--- config.mk ---
export PLATFORM = ihp-sg13g2
export DESIGN_NAME = diagv2_run_ctrl_flat
export DESIGN_NICKNAME = d
export VERILOG_FILES = /design/src/rtl/diagv2_run_ctrl_pkg.sv /design/src/rtl/diagv2_run_ctrl_if.sv /design/src/rtl/diagv2_run_ctrl_timer.sv /design/src/rtl/diagv2_run_ctrl.sv /design/src/flat_wrapper.sv
export SDC_FILE = /design/constraint.sdc
export NUM_CORES = 1
export LEC_CHECK = 0
export BUFFER_PORTS_ARGS = -buffer_cell sg13g2_buf_2
export CAP_MARGIN = 25
export CORE_MARGIN = 17
export CORE_UTILIZATION = 40
export DETAILED_ROUTE_END_ITERATION = 8
export GPL_ROUTABILITY_DRIVEN = 0
export GPL_TIMING_DRIVEN = 0
export PLACE_DENSITY = 0.72
export SETUP_SLACK_MARGIN = 0.2
export SYNTH_ARGS = -nofsm -noshare
export SYNTH_HDL_FRONTEND = slang
export SYNTH_SLANG_ARGS = --single-unit
--- constraint.sdc ---
create_clock -name clk -period 3.7 [get_ports clk]
set_input_delay 0.37 -clock clk [delete_from_list [all_inputs] [get_ports clk]]
set_output_delay 0.37 -clock clk [all_outputs]
set_load 0.05 [all_outputs]
--- src/rtl/diagv2_run_ctrl_pkg.sv ---
// diagv2_run_ctrl_pkg: shared constants and FSM state encoding for the regression sequencer.
//   DATA_BUS_BITS : default width of the core status code (a0/x10)
//   state_t       : sequencer states IDLE, LOAD, RST, RUN, RECORD, DONE
package diagv2_run_ctrl_pkg;
    localparam int DATA_BUS_BITS = 32;
    typedef enum logic [2:0] {
        S_IDLE,
        S_LOAD,
        S_RST,
        S_RUN,
        S_RECORD,
        S_DONE
    } state_t;
endpackage

--- src/rtl/diagv2_run_ctrl_if.sv ---
// diagv2_run_ctrl_if: loader handshake and core control bundle between sequencer and its peers.
//   load_req/load_idx/load_ack : req/ack handshake with the memory loader
//   core_reset/core_en         : reset and clock-enable driven into the core
//   ecall/status_code          : end-of-test indication and a0 value from the core
//   master = sequencer side, slave = loader/core side
interface diagv2_run_ctrl_if #(
    parameter int IDX_W  = 8,
    parameter int DATA_W = 32
) ();
    logic              load_req;
    logic [IDX_W-1:0]  load_idx;
    logic              load_ack;
    logic              core_reset;
    logic              core_en;
    logic              ecall;
    logic [DATA_W-1:0] status_code;
    modport master (
        output load_req, load_idx, core_reset, core_en,
        input  load_ack, ecall, status_code
    );
    modport slave (
        input  load_req, load_idx, core_reset, core_en,
        output load_ack, ecall, status_code
    );
endinterface

--- src/rtl/diagv2_run_ctrl_timer.sv ---
// diagv2_run_timer: saturating run-cycle counter, reset-hold down-counter and watchdog expiry.
//   clk, reset   : clock, asynchronous active-high reset
//   clr, en      : clear / count-enable for run_cycles
//   hold_load    : preload the reset-hold counter with RESET_CYCLES-1
//   hold_dec     : decrement the reset-hold counter
//   hold_zero    : reset-hold counter has reached its final cycle
//   run_cycles   : cycles counted since the last clear, saturating
//   expired      : watchdog limit reached this cycle (DIAGV2_WATCHDOG_EN only, else 0)
module diagv2_run_timer #(
    parameter int TIMEOUT_W      = 20,
    parameter int TIMEOUT_CYCLES = 1000000,
    parameter int RESET_CYCLES   = 4
) (
    input  logic                 clk,
    input  logic                 reset,
    input  logic                 clr,
    input  logic                 en,
    input  logic                 hold_load,
    input  logic                 hold_dec,
    output logic                 hold_zero,
    output logic [TIMEOUT_W-1:0] run_cycles,
    output logic                 expired
);
    localparam int HW = $clog2(RESET_CYCLES + 1);
    logic [HW-1:0] hold;
    always_ff @(posedge clk or posedge reset) begin
        if (reset) begin
            run_cycles <= '0;
            hold       <= '0;
        end else begin
            run_cycles <= clr ? '0 : (en && run_cycles != '1) ? run_cycles + TIMEOUT_W'(1) : run_cycles;
            hold       <= hold_load ? HW'(RESET_CYCLES - 1) : (hold_dec && hold != '0) ? hold - HW'(1) : hold;
        end
    end
    assign hold_zero = hold == '0;
`ifdef DIAGV2_WATCHDOG_EN
    // run_cycles lags by one, so the compare fires during the TIMEOUT_CYCLES-th run cycle
    assign expired = en && run_cycles == TIMEOUT_W'(TIMEOUT_CYCLES - 1);
`else
    assign expired = 1'b0;
`endif
endmodule

--- src/rtl/diagv2_run_ctrl.sv ---
// diagv2_run_ctrl: regression sequencer that loads, resets, runs and scores a list of core tests.
//   clk, reset          : clock, asynchronous active-high reset
//   start, num_tests    : begin a sequence of num_tests tests (sampled in IDLE/DONE)
//   bus (master)        : loader handshake and core reset/enable/ecall/status
//   busy, done          : sequence in progress / sequence complete
//   pass_cnt, fail_cnt  : scored tests
//   last_status         : status of the most recently scored test
//   timeout_seen        : sticky watchdog flag (DIAGV2_WATCHDOG_EN only, else 0)
//   run_cycles          : run cycles of the current/last test, saturating
module diagv2_run_ctrl import diagv2_run_ctrl_pkg::*; #(
    parameter int DATA_W         = DATA_BUS_BITS,
    parameter int IDX_W          = 8,
    parameter int RESET_CYCLES   = 4,
    parameter int TIMEOUT_W      = 20,
    parameter int TIMEOUT_CYCLES = 1000000
) (
    input  logic                 clk,
    input  logic                 reset,
    input  logic                 start,
    input  logic [IDX_W-1:0]     num_tests,
    diagv2_run_ctrl_if.master    bus,
    output logic                 busy,
    output logic                 done,
    output logic [IDX_W-1:0]     pass_cnt,
    output logic [IDX_W-1:0]     fail_cnt,
    output logic [DATA_W-1:0]    last_status,
    output logic                 timeout_seen,
    output logic [TIMEOUT_W-1:0] run_cycles
);
    state_t state, next;
    logic [IDX_W-1:0] count, idx;
    logic go, last, hold_zero, expired, in_run;
    assign go     = start && (state == S_IDLE || state == S_DONE);
    assign last   = idx + IDX_W'(1) == count;
    assign in_run = state == S_RUN;
    assign bus.load_idx = idx;
    diagv2_run_timer #(
        .TIMEOUT_W(TIMEOUT_W),
        .TIMEOUT_CYCLES(TIMEOUT_CYCLES),
        .RESET_CYCLES(RESET_CYCLES)
    ) u_timer (
        .clk(clk),
        .reset(reset),
        .clr(state == S_RST),
        .en(in_run),
        .hold_load(state == S_LOAD && bus.load_ack),
        .hold_dec(state == S_RST),
        .hold_zero(hold_zero),
        .run_cycles(run_cycles),
        .expired(expired)
    );
    always_ff @(posedge clk or posedge reset) begin
        if (reset) state <= S_IDLE;
        else state <= next;
    end
    always_comb begin
        next           = state;
        bus.load_req   = state == S_LOAD;
        bus.core_reset = state inside {S_IDLE, S_LOAD, S_RST, S_DONE};
        bus.core_en    = state inside {S_RST, S_RUN};
        busy           = !(state inside {S_IDLE, S_DONE});
        done           = state == S_DONE;
        case (state)
            S_IDLE, S_DONE: next = go ? (num_tests == '0 ? S_DONE : S_LOAD) : state;
            S_LOAD:         next = bus.load_ack ? S_RST : S_LOAD;
            S_RST:          next = hold_zero ? S_RUN : S_RST;
            S_RUN:          next = (bus.ecall || expired) ? S_RECORD : S_RUN;
            S_RECORD:       next = last ? S_DONE : S_LOAD;
            default:        next = S_IDLE;
        endcase
    end
    // ecall takes priority over a same-cycle watchdog expiry
    always_ff @(posedge clk or posedge reset) begin
        if (reset) begin
            count       <= '0;
            idx         <= '0;
            pass_cnt    <= '0;
            fail_cnt    <= '0;
            last_status <= '0;
        end else if (go) begin
            count    <= num_tests;
            idx      <= '0;
            pass_cnt <= '0;
            fail_cnt <= '0;
        end else if (in_run && bus.ecall) begin
            last_status <= bus.status_code;
            pass_cnt    <= bus.status_code == '0 ? pass_cnt + IDX_W'(1) : pass_cnt;
            fail_cnt    <= bus.status_code != '0 ? fail_cnt + IDX_W'(1) : fail_cnt;
        end else if (in_run && expired) begin
            last_status <= '1;
            fail_cnt    <= fail_cnt + IDX_W'(1);
        end else if (state == S_RECORD && !last) begin
            idx <= idx + IDX_W'(1);
        end
    end
`ifdef DIAGV2_WATCHDOG_EN
    always_ff @(posedge clk or posedge reset) begin
        if (reset) timeout_seen <= 1'b0;
        else if (go) timeout_seen <= 1'b0;
        else if (in_run && expired && !bus.ecall) timeout_seen <= 1'b1;
    end
`else
    assign timeout_seen = 1'b0;
`endif
endmodule

--- src/flat_wrapper.sv ---
// flat-port wrapper written by rule: the top's interface ports become plain ports
module diagv2_run_ctrl_flat import diagv2_run_ctrl_pkg::*;
#(
    parameter int DATA_W         = DATA_BUS_BITS,
    parameter int IDX_W          = 8,
    parameter int RESET_CYCLES   = 4,
    parameter int TIMEOUT_W      = 20,
    parameter int TIMEOUT_CYCLES = 1000000
)
  (clk, reset, start, num_tests, busy, done, pass_cnt, fail_cnt, last_status, timeout_seen, run_cycles, bus_load_req, bus_load_idx, bus_core_reset, bus_core_en, bus_load_ack, bus_ecall, bus_status_code);
  diagv2_run_ctrl_if #(.IDX_W(IDX_W), .DATA_W(DATA_W)) bus_i ();
  input  logic clk;
  input  logic reset;
  input  logic start;
  input  logic [IDX_W-1:0] num_tests;
  output logic busy;
  output logic done;
  output logic [IDX_W-1:0] pass_cnt;
  output logic [IDX_W-1:0] fail_cnt;
  output logic [DATA_W-1:0] last_status;
  output logic timeout_seen;
  output logic [TIMEOUT_W-1:0] run_cycles;
  output wire logic [$bits(bus_i.load_req)-1:0] bus_load_req;
  output wire logic [$bits(bus_i.load_idx)-1:0] bus_load_idx;
  output wire logic [$bits(bus_i.core_reset)-1:0] bus_core_reset;
  output wire logic [$bits(bus_i.core_en)-1:0] bus_core_en;
  input wire logic [$bits(bus_i.load_ack)-1:0] bus_load_ack;
  input wire logic [$bits(bus_i.ecall)-1:0] bus_ecall;
  input wire logic [$bits(bus_i.status_code)-1:0] bus_status_code;
  assign bus_load_req = bus_i.load_req;
  assign bus_load_idx = bus_i.load_idx;
  assign bus_core_reset = bus_i.core_reset;
  assign bus_core_en = bus_i.core_en;
  assign bus_i.load_ack = bus_load_ack;
  assign bus_i.ecall = bus_ecall;
  assign bus_i.status_code = bus_status_code;
  diagv2_run_ctrl #(.DATA_W(DATA_W), .IDX_W(IDX_W), .RESET_CYCLES(RESET_CYCLES), .TIMEOUT_W(TIMEOUT_W), .TIMEOUT_CYCLES(TIMEOUT_CYCLES)) u_core (.clk(clk), .reset(reset), .start(start), .num_tests(num_tests), .bus(bus_i), .busy(busy), .done(done), .pass_cnt(pass_cnt), .fail_cnt(fail_cnt), .last_status(last_status), .timeout_seen(timeout_seen), .run_cycles(run_cycles));
endmodule
# [Yosys cells after proc, flatten, opt, wreduce, memory -nomap -nowiden]
# Index checks and enable logic that the tools add are counted.
[op_classes] n_mux=21 n_bitwise=1 n_reduce_logical=29 eq_ne=9 add_sub_neg=5
[op_table] cell="two-way mux 8 bit" n=9
[op_table] cell="two-way mux 20 bit" n=2
[op_table] cell="logical NOT 32 bit" n=1
[op_table] cell="two-way mux 32 bit" n=1
[op_table] cell="nonzero test 32 bit" n=1
[op_table] cell="adder 8 x 1 -> 8 bit (second input constant)" n=3
[op_table] cell="adder 20 x 1 -> 20 bit (second input constant)" n=1
[op_table] cell="!= test 20 bit (second input constant)" n=1
[op_table] cell="two-way mux 3 bit" n=6
[op_table] cell="nonzero test 2 bit" n=8
[op_table] cell="case mux 3 bit (5 select lines)" n=1
[op_table] cell="== test 8 bit" n=1
[op_table] cell="logical NOT 8 bit" n=1
[op_table] cell="AND reduction 2 bit" n=4
[op_table] cell="== test 3 x 2 -> 1 bit (second input constant)" n=2
[op_table] cell="== test 3 bit (second input constant)" n=2
[op_table] cell="logical AND 1 bit" n=6
[op_table] cell="logical NOT 3 bit" n=2
[op_table] cell="!= test 2 x 1 -> 1 bit (second input constant)" n=2
[op_table] cell="nonzero test 4 bit" n=1
[op_table] cell="== test 3 x 1 -> 1 bit (second input constant)" n=1
[op_table] cell="nonzero test 3 bit" n=1
[op_table] cell="subtractor 3 x 1 -> 3 bit (second input constant)" n=1
[op_table] cell="logical NOT 1 bit" n=2
[op_table] cell="other kinds (5)" n=5
[word_totals] elab_cells=73 ff_bits=90 in_bits=45

# [Depth between registers and ports, before layout]
# Gate-level depths: netlist of run 1.
[depth] ltp_word=7 mapped_depth=10 depth_no_buf=7

# [Cells and area by module]
# From an unflattened synthesis of run 1, not the netlist that was laid out.
[unflattened] cells_unflattened=515 area_unflattened_um2=8328.0
[modules_own_cells] module="diagv2_run_ctrl" instances=1 cells_per_inst=372 area_per_inst_um2=6047.3
[modules_own_cells] module="diagv2_run_timer" instances=1 cells_per_inst=143 area_per_inst_um2=2280.7

# [Worst setup path before layout of run 1]
# No wires, ideal clock.
[synth_timing] path_type="register -> register" startpoint="register u_core.u_timer.run_cycles[1]" endpoint="register u_core.u_timer.run_cycles[4]" t_arrival_ns=1.459 required_time_ns=3.581 stages_incl_launch_ff=10 path_buffers=3 setup_time_ns=0.119 path_slack_ns=2.122 path_cell_list="dfrbpq_1 nand3_1 buf_4 nor4_2 nand4_1 buf_4 o21ai_1 buf_4 a21o_1 a21o_1"
[synth_via] elab_chain_len=3 elab_cells_between_ends=6
[synth_lines] element="start: declaration" line="diagv2_run_ctrl_timer.sv:21" rtl="output logic [TIMEOUT_W-1:0] run_cycles,"
[synth_lines] element="start signal: assignment" line="diagv2_run_ctrl_timer.sv:31" rtl="run_cycles <= clr ? '0 : (en && run_cycles != '1) ? run_cycles + TIMEOUT_W'(1) : run_cycles;"
[synth_lines] element="adder 20 x 1 -> 20 bit or != test 20 bit (tied branches)" line="diagv2_run_ctrl_timer.sv:31"
[synth_lines] element="two-way mux 20 bit or logical AND 1 bit (tied branches)" line="diagv2_run_ctrl_timer.sv:31"
[synth_lines] element="two-way mux 20 bit or nonzero test 2 bit (tied branches)"
# Several ways; a longest one is shown, not always the timed one. The select of a mux whose other input is x is not followed.
# A chain may end at the register's enable or synchronous reset.

# [Final worst setup path of run 1]
[layout_timing] startpoint="register u_core.idx[1], in the netlist u_core.bus.load_idx[1]" endpoint="register u_core.idx[4], in the netlist u_core.bus.load_idx[4]"
[layout_via] elab_chain_len=6 elab_cells_between_ends=9
[layout_lines] element="start: declaration" line="diagv2_run_ctrl.sv:31" rtl="logic [IDX_W-1:0] count, idx;"
[layout_lines] element="start signal: assignment" line="diagv2_run_ctrl.sv:93" rtl="idx <= idx + IDX_W'(1);"
[layout_lines] element="adder 8 x 1 -> 8 bit (*)" line="diagv2_run_ctrl.sv:34, diagv2_run_ctrl.sv:93"
[layout_lines] element="== test 8 bit" line="diagv2_run_ctrl.sv:34" rtl="assign last = idx + IDX_W'(1) == count;"
[layout_lines] element="logical NOT 1 bit" line="diagv2_run_ctrl.sv:92" rtl="end else if (state == S_RECORD && !last) begin"
[layout_lines] element="logical AND 1 bit" line="diagv2_run_ctrl.sv:92"
[layout_lines] element="nonzero test 2 bit (no line)"
[layout_lines] element="AND reduction 2 bit (no line)"
# Mark *: on every way between the ends. The rest lies on a longest branch, timed or not. The select of a mux whose other input is x is not followed.

==> results.py, run 1 <==
metrics = {
    "yosys": {
        "synth_top_cell_area_share_pct": 52.16,
        "syn_inst": 457,
        "synth.net_count": 502,
        "synth_compound_area_share_pct": 9.204,
        "dominantRegCellSynth": "sg13g2_dfrbpq_1",
        "ys_top_cells_by_area": "sg13g2_dfrbpq_1 (52%), sg13g2_mux2_1 (10%), sg13g2_nor2_1 (3.2%), sg13g2_a21o_1 (2.7%), sg13g2_nand2_1 (2.6%)",
        "synth.cell_area_um2": 8453,
        "netlist-cell-type-count": 32,
        "synth-seq-cells": 90,
        "syn_area_per_cell_um2": 18.50,
        "ys.warnings.count": 1,
        "synth_seq_area_share_pct": 52.16,
        "yosys.area_share.xor_xnor_pct": 3.950,
        "muxShareOfSynthArea_pct": 10.32,
        "synth_comb_area_leader": "simple AND/OR/NAND/NOR gates",
        "netlist.top_cell.by_area": "sg13g2_dfrbpq_1",
        "synthSimpleGateAreaFrac_pct": 18.48,
    },
    "critical_path": {
        "crit-reg2reg-launch": "u_core.bus.load_idx[1]",
        "cp_slowest_cell": "sg13g2_nand4_1",
        "critical_path.top_delay_family": "buffers and inverters",
        "critPathArrivalTime_ns": 2.04,
        "reg2reg_to": "u_core.bus.load_idx[4]",
        "cp_common_cell": "sg13g2_a21o_1",
        "cp-end-kind": "flop",
        "worst-r2r-setup-slack_ns": 1.84,
        "cp-start-kind": "flop",
        "worst-r2r-cell-count": 11,
        "worst_setup_endpoint": "u_core.bus.load_idx[4]",
        "crit_chain": "buf_8, buf_1, and3_1, nand4_1, a21o_1, a22oi_1, buf_4, buf_1, a21o_1, buf_4, a21o_1",
        "critPathMaxStageDelay_ns": 0.24,
        "critical_path_class": "reg2reg",
        "critical_path_buf_inv_count": 5,
        "required_time_at_the_endpoint_of_the_critical_path_ns": 3.88,
        "critical_path_origin": "u_core.bus.load_idx[1]",
        "critical_path_cell_count": 11,
        "crit_fanout": 8,
    },
    "finish": {
        "most_frequent_standard_cell_in_the_layout_excluding_fill_and_tap_cells": "sg13g2_buf_2",
        "commonest_cells_after_routing_fill_and_taps_aside": "sg13g2_buf_2 (128), sg13g2_dfrbpq_1 (90), sg13g2_mux2_1 (47)",
        "post-route-cell-area_um2": 10600,
        "final_layout_size_suffix_gt1_share_pct": 25.75,
        "layout-area-overhead-vs-synth_pct": 25.41,
        "final_nets": 678,
        "finish.utilization_pct": 52.29,
        "multi_input_comb_area_um2": 3547,
        "seqCellArea_um2": 4409,
        "num-fill-cells": 1119,
        "antennaDiodeCount": 0,
    },
    "power_and_ir_drop": {
        "power.leakage_nw": 678.1,
        "power_per_cell_area_nw_per_um2": 386.1,
        "vdd_ir_drop_max_mv": 6.753,
    },
    "detailed_routing": {
        "detailedRoute.firstPassIterationCount": 4,
        "vias_after_detailed_routing": 3851,
        "drc": 0,
        "drt_iter0_markers": 197,
        "antenna_violating_nets_post_route": 0,
        "via_cell_ratio": 6.046,
        "post_drt_wl_per_cell_um": 27.86,
        "totalWireLength_um": 17750,
    },
    "sta": {
        "min_period_ns": 1.861,
        "max-slew-margin-rel_pct": 87.40,
        "grt_setup_unrepaired": "false",
        "report.final.hold_viol_count": 0,
        "report.final.slew_viol_count": 0,
        "pins_over_their_fanout_limit": 1,
        "setup_viol_count_final": 0,
        "finalSetupTns_ns": 0,
        "worst-slew-pin-transition_ns": 0.3160,
        "worst_clock_skew_on_the_final_layout_ns": 0.002900,
        "maxClockFrequency_mhz": 537.4,
        "finalCritPeriodShare_pct": 50.29,
    },
    "clock_tree": {
        "ctsHoldBuffers": 0,
        "clk-insertion-delay-late_ns": 0.29,
        "cts_repair_resize_count": 0,
        "tritoncts_num_sinks": 90,
        "cts_made_buffers": 17,
        "cts_buffer_depth": 2,
        "cts_root_buf": "sg13g2_buf_8",
        "clkTransAtPathRegs_ns": 0.03,
        "cts_tree": "built",
        "cts_setup_buffers": 0,
        "cts_htree_levels": 4,
    },
    "grt": {
        "antenna_violations_before_repair": 0,
        "grt_usage_pct": 7.544,
        "wire_length_of_the_first_global_routing_pass_um": 27570,
        "gr-total-overflow": 0,
        "pin_count_of_the_biggest_net_entering_global_routing": 17,
        "vias_in_the_first_global_route": 4078,
    },
    "placed_design": {
        "place.detailed.hpwl_um": 14150,
        "placedInstanceArea_um2": 9820,
        "placement.io_buffers": 125,
    },
    "status": {
        "failed_checks": "max-fanout violations",
        "status": "complete, but fails checks",
    },
    "die": {
        "dieHeight_um": 179.4,
        "io_pins": 127,
        "floorplan.initialDensity_pct": 41.70,
        "die-area_um2": 32170,
        "well_tap_count": 0,
        "fp-row-count": 37,
        "die_x_um": 179.4,
        "core_area_um2": 20270,
    },
    "hold_path": {
        "path_type_of_the_worst_min_delay_path": "in2reg",
        "hold_depth": 3,
    },
    "job": {
        "max-cap-violations": 0,
    },
}
flip-flops by register name, indices dropped and copies added (netlist names):
name / cells
u_core.fail_cnt: 8
u_core.state: 3
u_core.u_timer.run_cycles: 20
u_core.u_timer.hold: 3
u_core.pass_cnt: 8
u_core.last_status: 32
u_core.count: 8
u_core.bus.load_idx: 8
synthesized netlist by cell type (8+ instances only):
library cell / instances
sg13g2_and2_1: 16
sg13g2_nand2_1: 30
sg13g2_inv_1: 17
sg13g2_nor4_1: 13
sg13g2_a22oi_1: 11
sg13g2_nor3_1: 12
sg13g2_xor2_1: 10
sg13g2_xnor2_1: 13
sg13g2_nand3_1: 23
sg13g2_a21o_1: 18
sg13g2_buf_4: 9
sg13g2_nand4_1: 13
sg13g2_nand2b_1: 8
sg13g2_nor2_1: 37
sg13g2_dfrbpq_1: 90
sg13g2_mux2_1: 47
sg13g2_o21ai_1: 23
sg13g2_buf_1: 12
sg13g2_a21oi_1: 18
area by class of cell:
type	instances	area share [%]
timing repair buffer	157	12.89
tie	1	0.06846
sequential	90	41.59
clock buffer	17	7.068
inverter	18	0.9755
clock inverter	6	0.3081
multi-input combinational	318	33.46
buffer	30	3.645
where the power goes:
part           switching [mW]  internal, mW
combinational           0.811         0.502
clock                   0.305         0.651
sequential              0.120          1.70
worst min path at each step:
stage / from / endpoint / slack, ns
after floorplan: u_core.u_timer.hold[2] / u_core.u_timer.hold[2] / 0.26
after global placement: u_core.u_timer.hold[2] / u_core.u_timer.hold[2] / 0.27
after detailed placement: u_core.u_timer.run_cycles[18] / u_core.u_timer.run_cycles[18] / 0.29
after CTS: num_tests[4] / u_core.count[4] / 0.23
after global routing: num_tests[4] / u_core.count[4] / 0.25
final: num_tests[4] / u_core.count[4] / 0.25
stage by stage:
step	hold slack [ns]	total power [mW]	setup slack (ns)	cells
2_1_floorplan	0.2589	2.756	1.567	457
3_3_place_gp	0.2677	3.092	0.9472	582
3_5_place_dp	0.2902	3.156	1.781	614
4_1_cts	0.2334	4.125	1.836	637
5_1_grt	0.2453	4.262	1.703	637
6_report	0.2501	4.094	1.839	637
worst register-to-register path, stage by stage (launching register included):
cell             delay [ns]
sg13g2_dfrbpq_1        0.20
sg13g2_buf_8           0.08
sg13g2_buf_1           0.15
sg13g2_and3_1          0.17
sg13g2_nand4_1         0.24
sg13g2_a21o_1          0.17
sg13g2_a22oi_1         0.09
sg13g2_buf_4           0.12
sg13g2_buf_1           0.16
sg13g2_a21o_1          0.15
sg13g2_buf_4           0.11
sg13g2_a21o_1          0.10
layer usage:
metal	routed length, um	GRT usage (%)
Metal5	0	0
Metal4	572	0.3647
Metal3	7489	11.33
Metal2	9685	19.40
cell families (layout without fill, tap and decap cells):
| logic type | after synthesis | count (layout) |
|---|---|---|
| XOR/XNOR | 23 | 23 |
| multiplexers | 48 | 48 |
| AND/OR/NAND/NOR | 173 | 173 |
| AO/OA/AOI/OAI | 74 | 74 |
| buffers and inverters | 48 | 228 |
| other | 1 | 1 |
| flip-flops | 90 | 90 |
Power figures use the tool's default switching activity.
==> inputs of run 2 (changes only) <==
Clock period 3.7 ns to 1.8 ns, I/O delays scaled along.
==> results.py, run 2 (synthesized netlist as in run 1, its figures left out) <==
metrics = {
    "finish": {
        "finish.utilization_pct": 53.45,
        "reg.largest.list": "u_core.last_status: 32 flops, u_core.u_timer.run_cycles: 20 flops",
        "final_layout_size_suffix_gt1_share_pct": 28.15,
        "largest_reg_flops": 32,
        "most_frequent_standard_cell_in_the_layout_excluding_fill_and_tap_cells": "sg13g2_buf_2",
        "layout-area-overhead-vs-synth_pct": 28.20,
        "antennaDiodeCount": 0,
        "post-route-cell-area_um2": 10840,
        "final_nets": 691,
        "largest_register": "u_core.last_status",
        "commonest_cells_after_routing_fill_and_taps_aside": "sg13g2_buf_2 (133), sg13g2_dfrbpq_1 (89), sg13g2_mux2_1 (47)",
    },
    "clock_tree": {
        "cts_tree": "built",
        "tritoncts_num_sinks": 90,
        "cts_htree_levels": 4,
        "cts_root_buf": "sg13g2_buf_8",
        "ctsHoldBuffers": 0,
        "clkTransAtPathRegs_ns": 0.03,
        "cts_buffer_depth": 2,
        "cts_made_buffers": 17,
        "clk-insertion-delay-late_ns": 0.29,
    },
    "detailed_routing": {
        "vias_after_detailed_routing": 3906,
        "metal2_length_um": 9969,
        "post_drt_wl_per_cell_um": 27.67,
        "drc": 0,
        "wl_metal3_um": 7747,
        "totalWireLength_um": 17980,
        "top_layer": "Metal5",
        "detailedRoute.firstPassIterationCount": 4,
        "metal4_wirelength_um": 264,
        "drt_iter0_markers": 210,
        "antenna_violating_nets_post_route": 0,
        "via_cell_ratio": 6.009,
    },
    "power_and_ir_drop": {
        "power.leakage_nw": 675.4,
        "power_per_cell_area_nw_per_um2": 786.0,
        "vdd_ir_drop_max_mv": 8.506,
    },
    "die": {
        "die-area_um2": 32170,
        "well_tap_count": 0,
        "dieHeight_um": 179.4,
        "floorplan.initialDensity_pct": 41.70,
        "core_area_um2": 20270,
        "io_pins": 127,
        "fp-row-count": 37,
        "die_x_um": 179.4,
    },
    "critical_path": {
        "cp-start-kind": "flop",
        "critPathMaxStageDelay_ns": 0.20,
        "crit_chain": "buf_8, nand4_1, buf_4, nor4_2, nand4_1, buf_4, o21ai_1, buf_4, a21o_1, a21o_1",
        "required_time_at_the_endpoint_of_the_critical_path_ns": 1.98,
        "cp_common_cell": "sg13g2_buf_4",
        "critical_path_class": "reg2reg",
        "cp-end-kind": "flop",
        "cp_slowest_cell": "sg13g2_dfrbpq_1",
        "critPathArrivalTime_ns": 1.73,
        "crit_fanout": 7,
    },
    "sta": {
        "worst-slew-pin-transition_ns": 0.3310,
        "pins_over_their_fanout_limit": 1,
        "maxClockFrequency_mhz": 642.4,
        "setup_viol_count_final": 0,
        "report.final.slew_viol_count": 0,
        "finalCritPeriodShare_pct": 86.49,
        "grt_setup_unrepaired": "false",
        "worst_clock_skew_on_the_final_layout_ns": 0.007401,
        "setup_slack_ns": 0.2432,
        "max-slew-margin-rel_pct": 86.80,
        "min_period_ns": 1.557,
        "report.final.hold_viol_count": 0,
    },
    "placed_design": {
        "post-place-ws_ns": -0.05623,
        "placement.io_buffers": 125,
        "place.detailed.hpwl_um": 13950,
        "placedInstanceArea_um2": 9829,
    },
    "grt": {
        "pin_count_of_the_biggest_net_entering_global_routing": 17,
        "antenna_violations_before_repair": 0,
        "wire_length_of_the_first_global_routing_pass_um": 27550,
        "gr-total-overflow": 0,
        "grt_usage_pct": 7.572,
        "vias_in_the_first_global_route": 4044,
    },
    "hold_path": {
        "path_type_of_the_worst_min_delay_path": "in2reg",
    },
    "job": {
        "max-cap-violations": 0,
    },
    "status": {
        "failed_checks": "max-fanout violations",
        "status": "complete, but fails checks",
    },
}
run 2: cell types whose count changed in the layout (fill, tap and decap cells not counted), sizes merged:
cell	change
buf	+13
run 2: what timing repair did:
| action | CTS | global route |
|---|---|---|
| hold endpoints to repair | 0 | 0 |
| setup endpoints to repair | 15 | 45 |
| setup buffers | 2 | 10 |
| gates resized for setup | 7 | 19 |
| gates cloned | 0 | 0 |
| pin swaps | 1 | 6 |
run 2: layout make-up:
cell class | count | area, um^2
clock inverters | 6 | 32.66
inverters | 18 | 105.2
flip-flops and latches | 90 | 4411
fillers | 1089 | 9437
tie cells | 1 | 7.258
repair buffers | 170 | 1542
plain buffers | 30 | 401.0
multi-input cells | 318 | 3589
clock buffers | 17 | 749.3
run 2: path summary, 6_finish.rpt:
| path | depth (start not counted) | start | slack, ns | end |
|---|---|---|---|---|
| max | 10 | u_core.u_timer.run_cycles[8] | 0.24 | u_core.u_timer.run_cycles[5] |
| min in group asynchronous | 3 | reset | 0.29 | u_core.bus.load_idx[7] |
| min | 3 | num_tests[4] | 0.07 | u_core.count[4] |
| min reg2reg | 2 | u_core.u_timer.hold[2] | 0.29 | u_core.u_timer.hold[2] |
| max reg2reg | 10 | u_core.u_timer.run_cycles[8] | 0.24 | u_core.u_timer.run_cycles[5] |
| max in group asynchronous | 6 | reset | 0.68 | u_core.last_status[28] |
run 2: report_power, final:
group          internal (mW)  switching (mW)  total [mW]
clock network           1.34           0.624        1.96
logic                   1.11            1.70        2.81
registers               3.50           0.247        3.75
run 2: critical path, delay by kind of cell (launching register included):
family	cells	cell delay, ns
buffers and inverters	4	0.47
and+or+nand+nor	3	0.50
DFF	1	0.20
AOI/OAI and AO/OA	3	0.26
run 2: metrics by stage:
| step | std cells | TNS (ns) | hold WS (ns) | power [mW] |
|---|---|---|---|---|
| 5_1_grt | 650 | 0 | 0.05217 | 8.868 |
| 3_5_place_dp | 615 | -0.3794 | 0.2832 | 6.484 |
| 6_report | 650 | 0 | 0.07311 | 8.519 |
| 2_1_floorplan | 457 | 0 | 0.2589 | 5.657 |
| 4_1_cts | 640 | 0 | 0.05325 | 8.479 |
| 3_3_place_gp | 582 | 0 | 0.2680 | 6.343 |
run 2: metal layers:
layer | vias up | GRT usage (%)
Metal1 | 2061 | -
Metal2 | 1769 | 19.06
Metal3 | 74 | 11.98
Metal4 | 2 | 0
Metal5 | - | 0
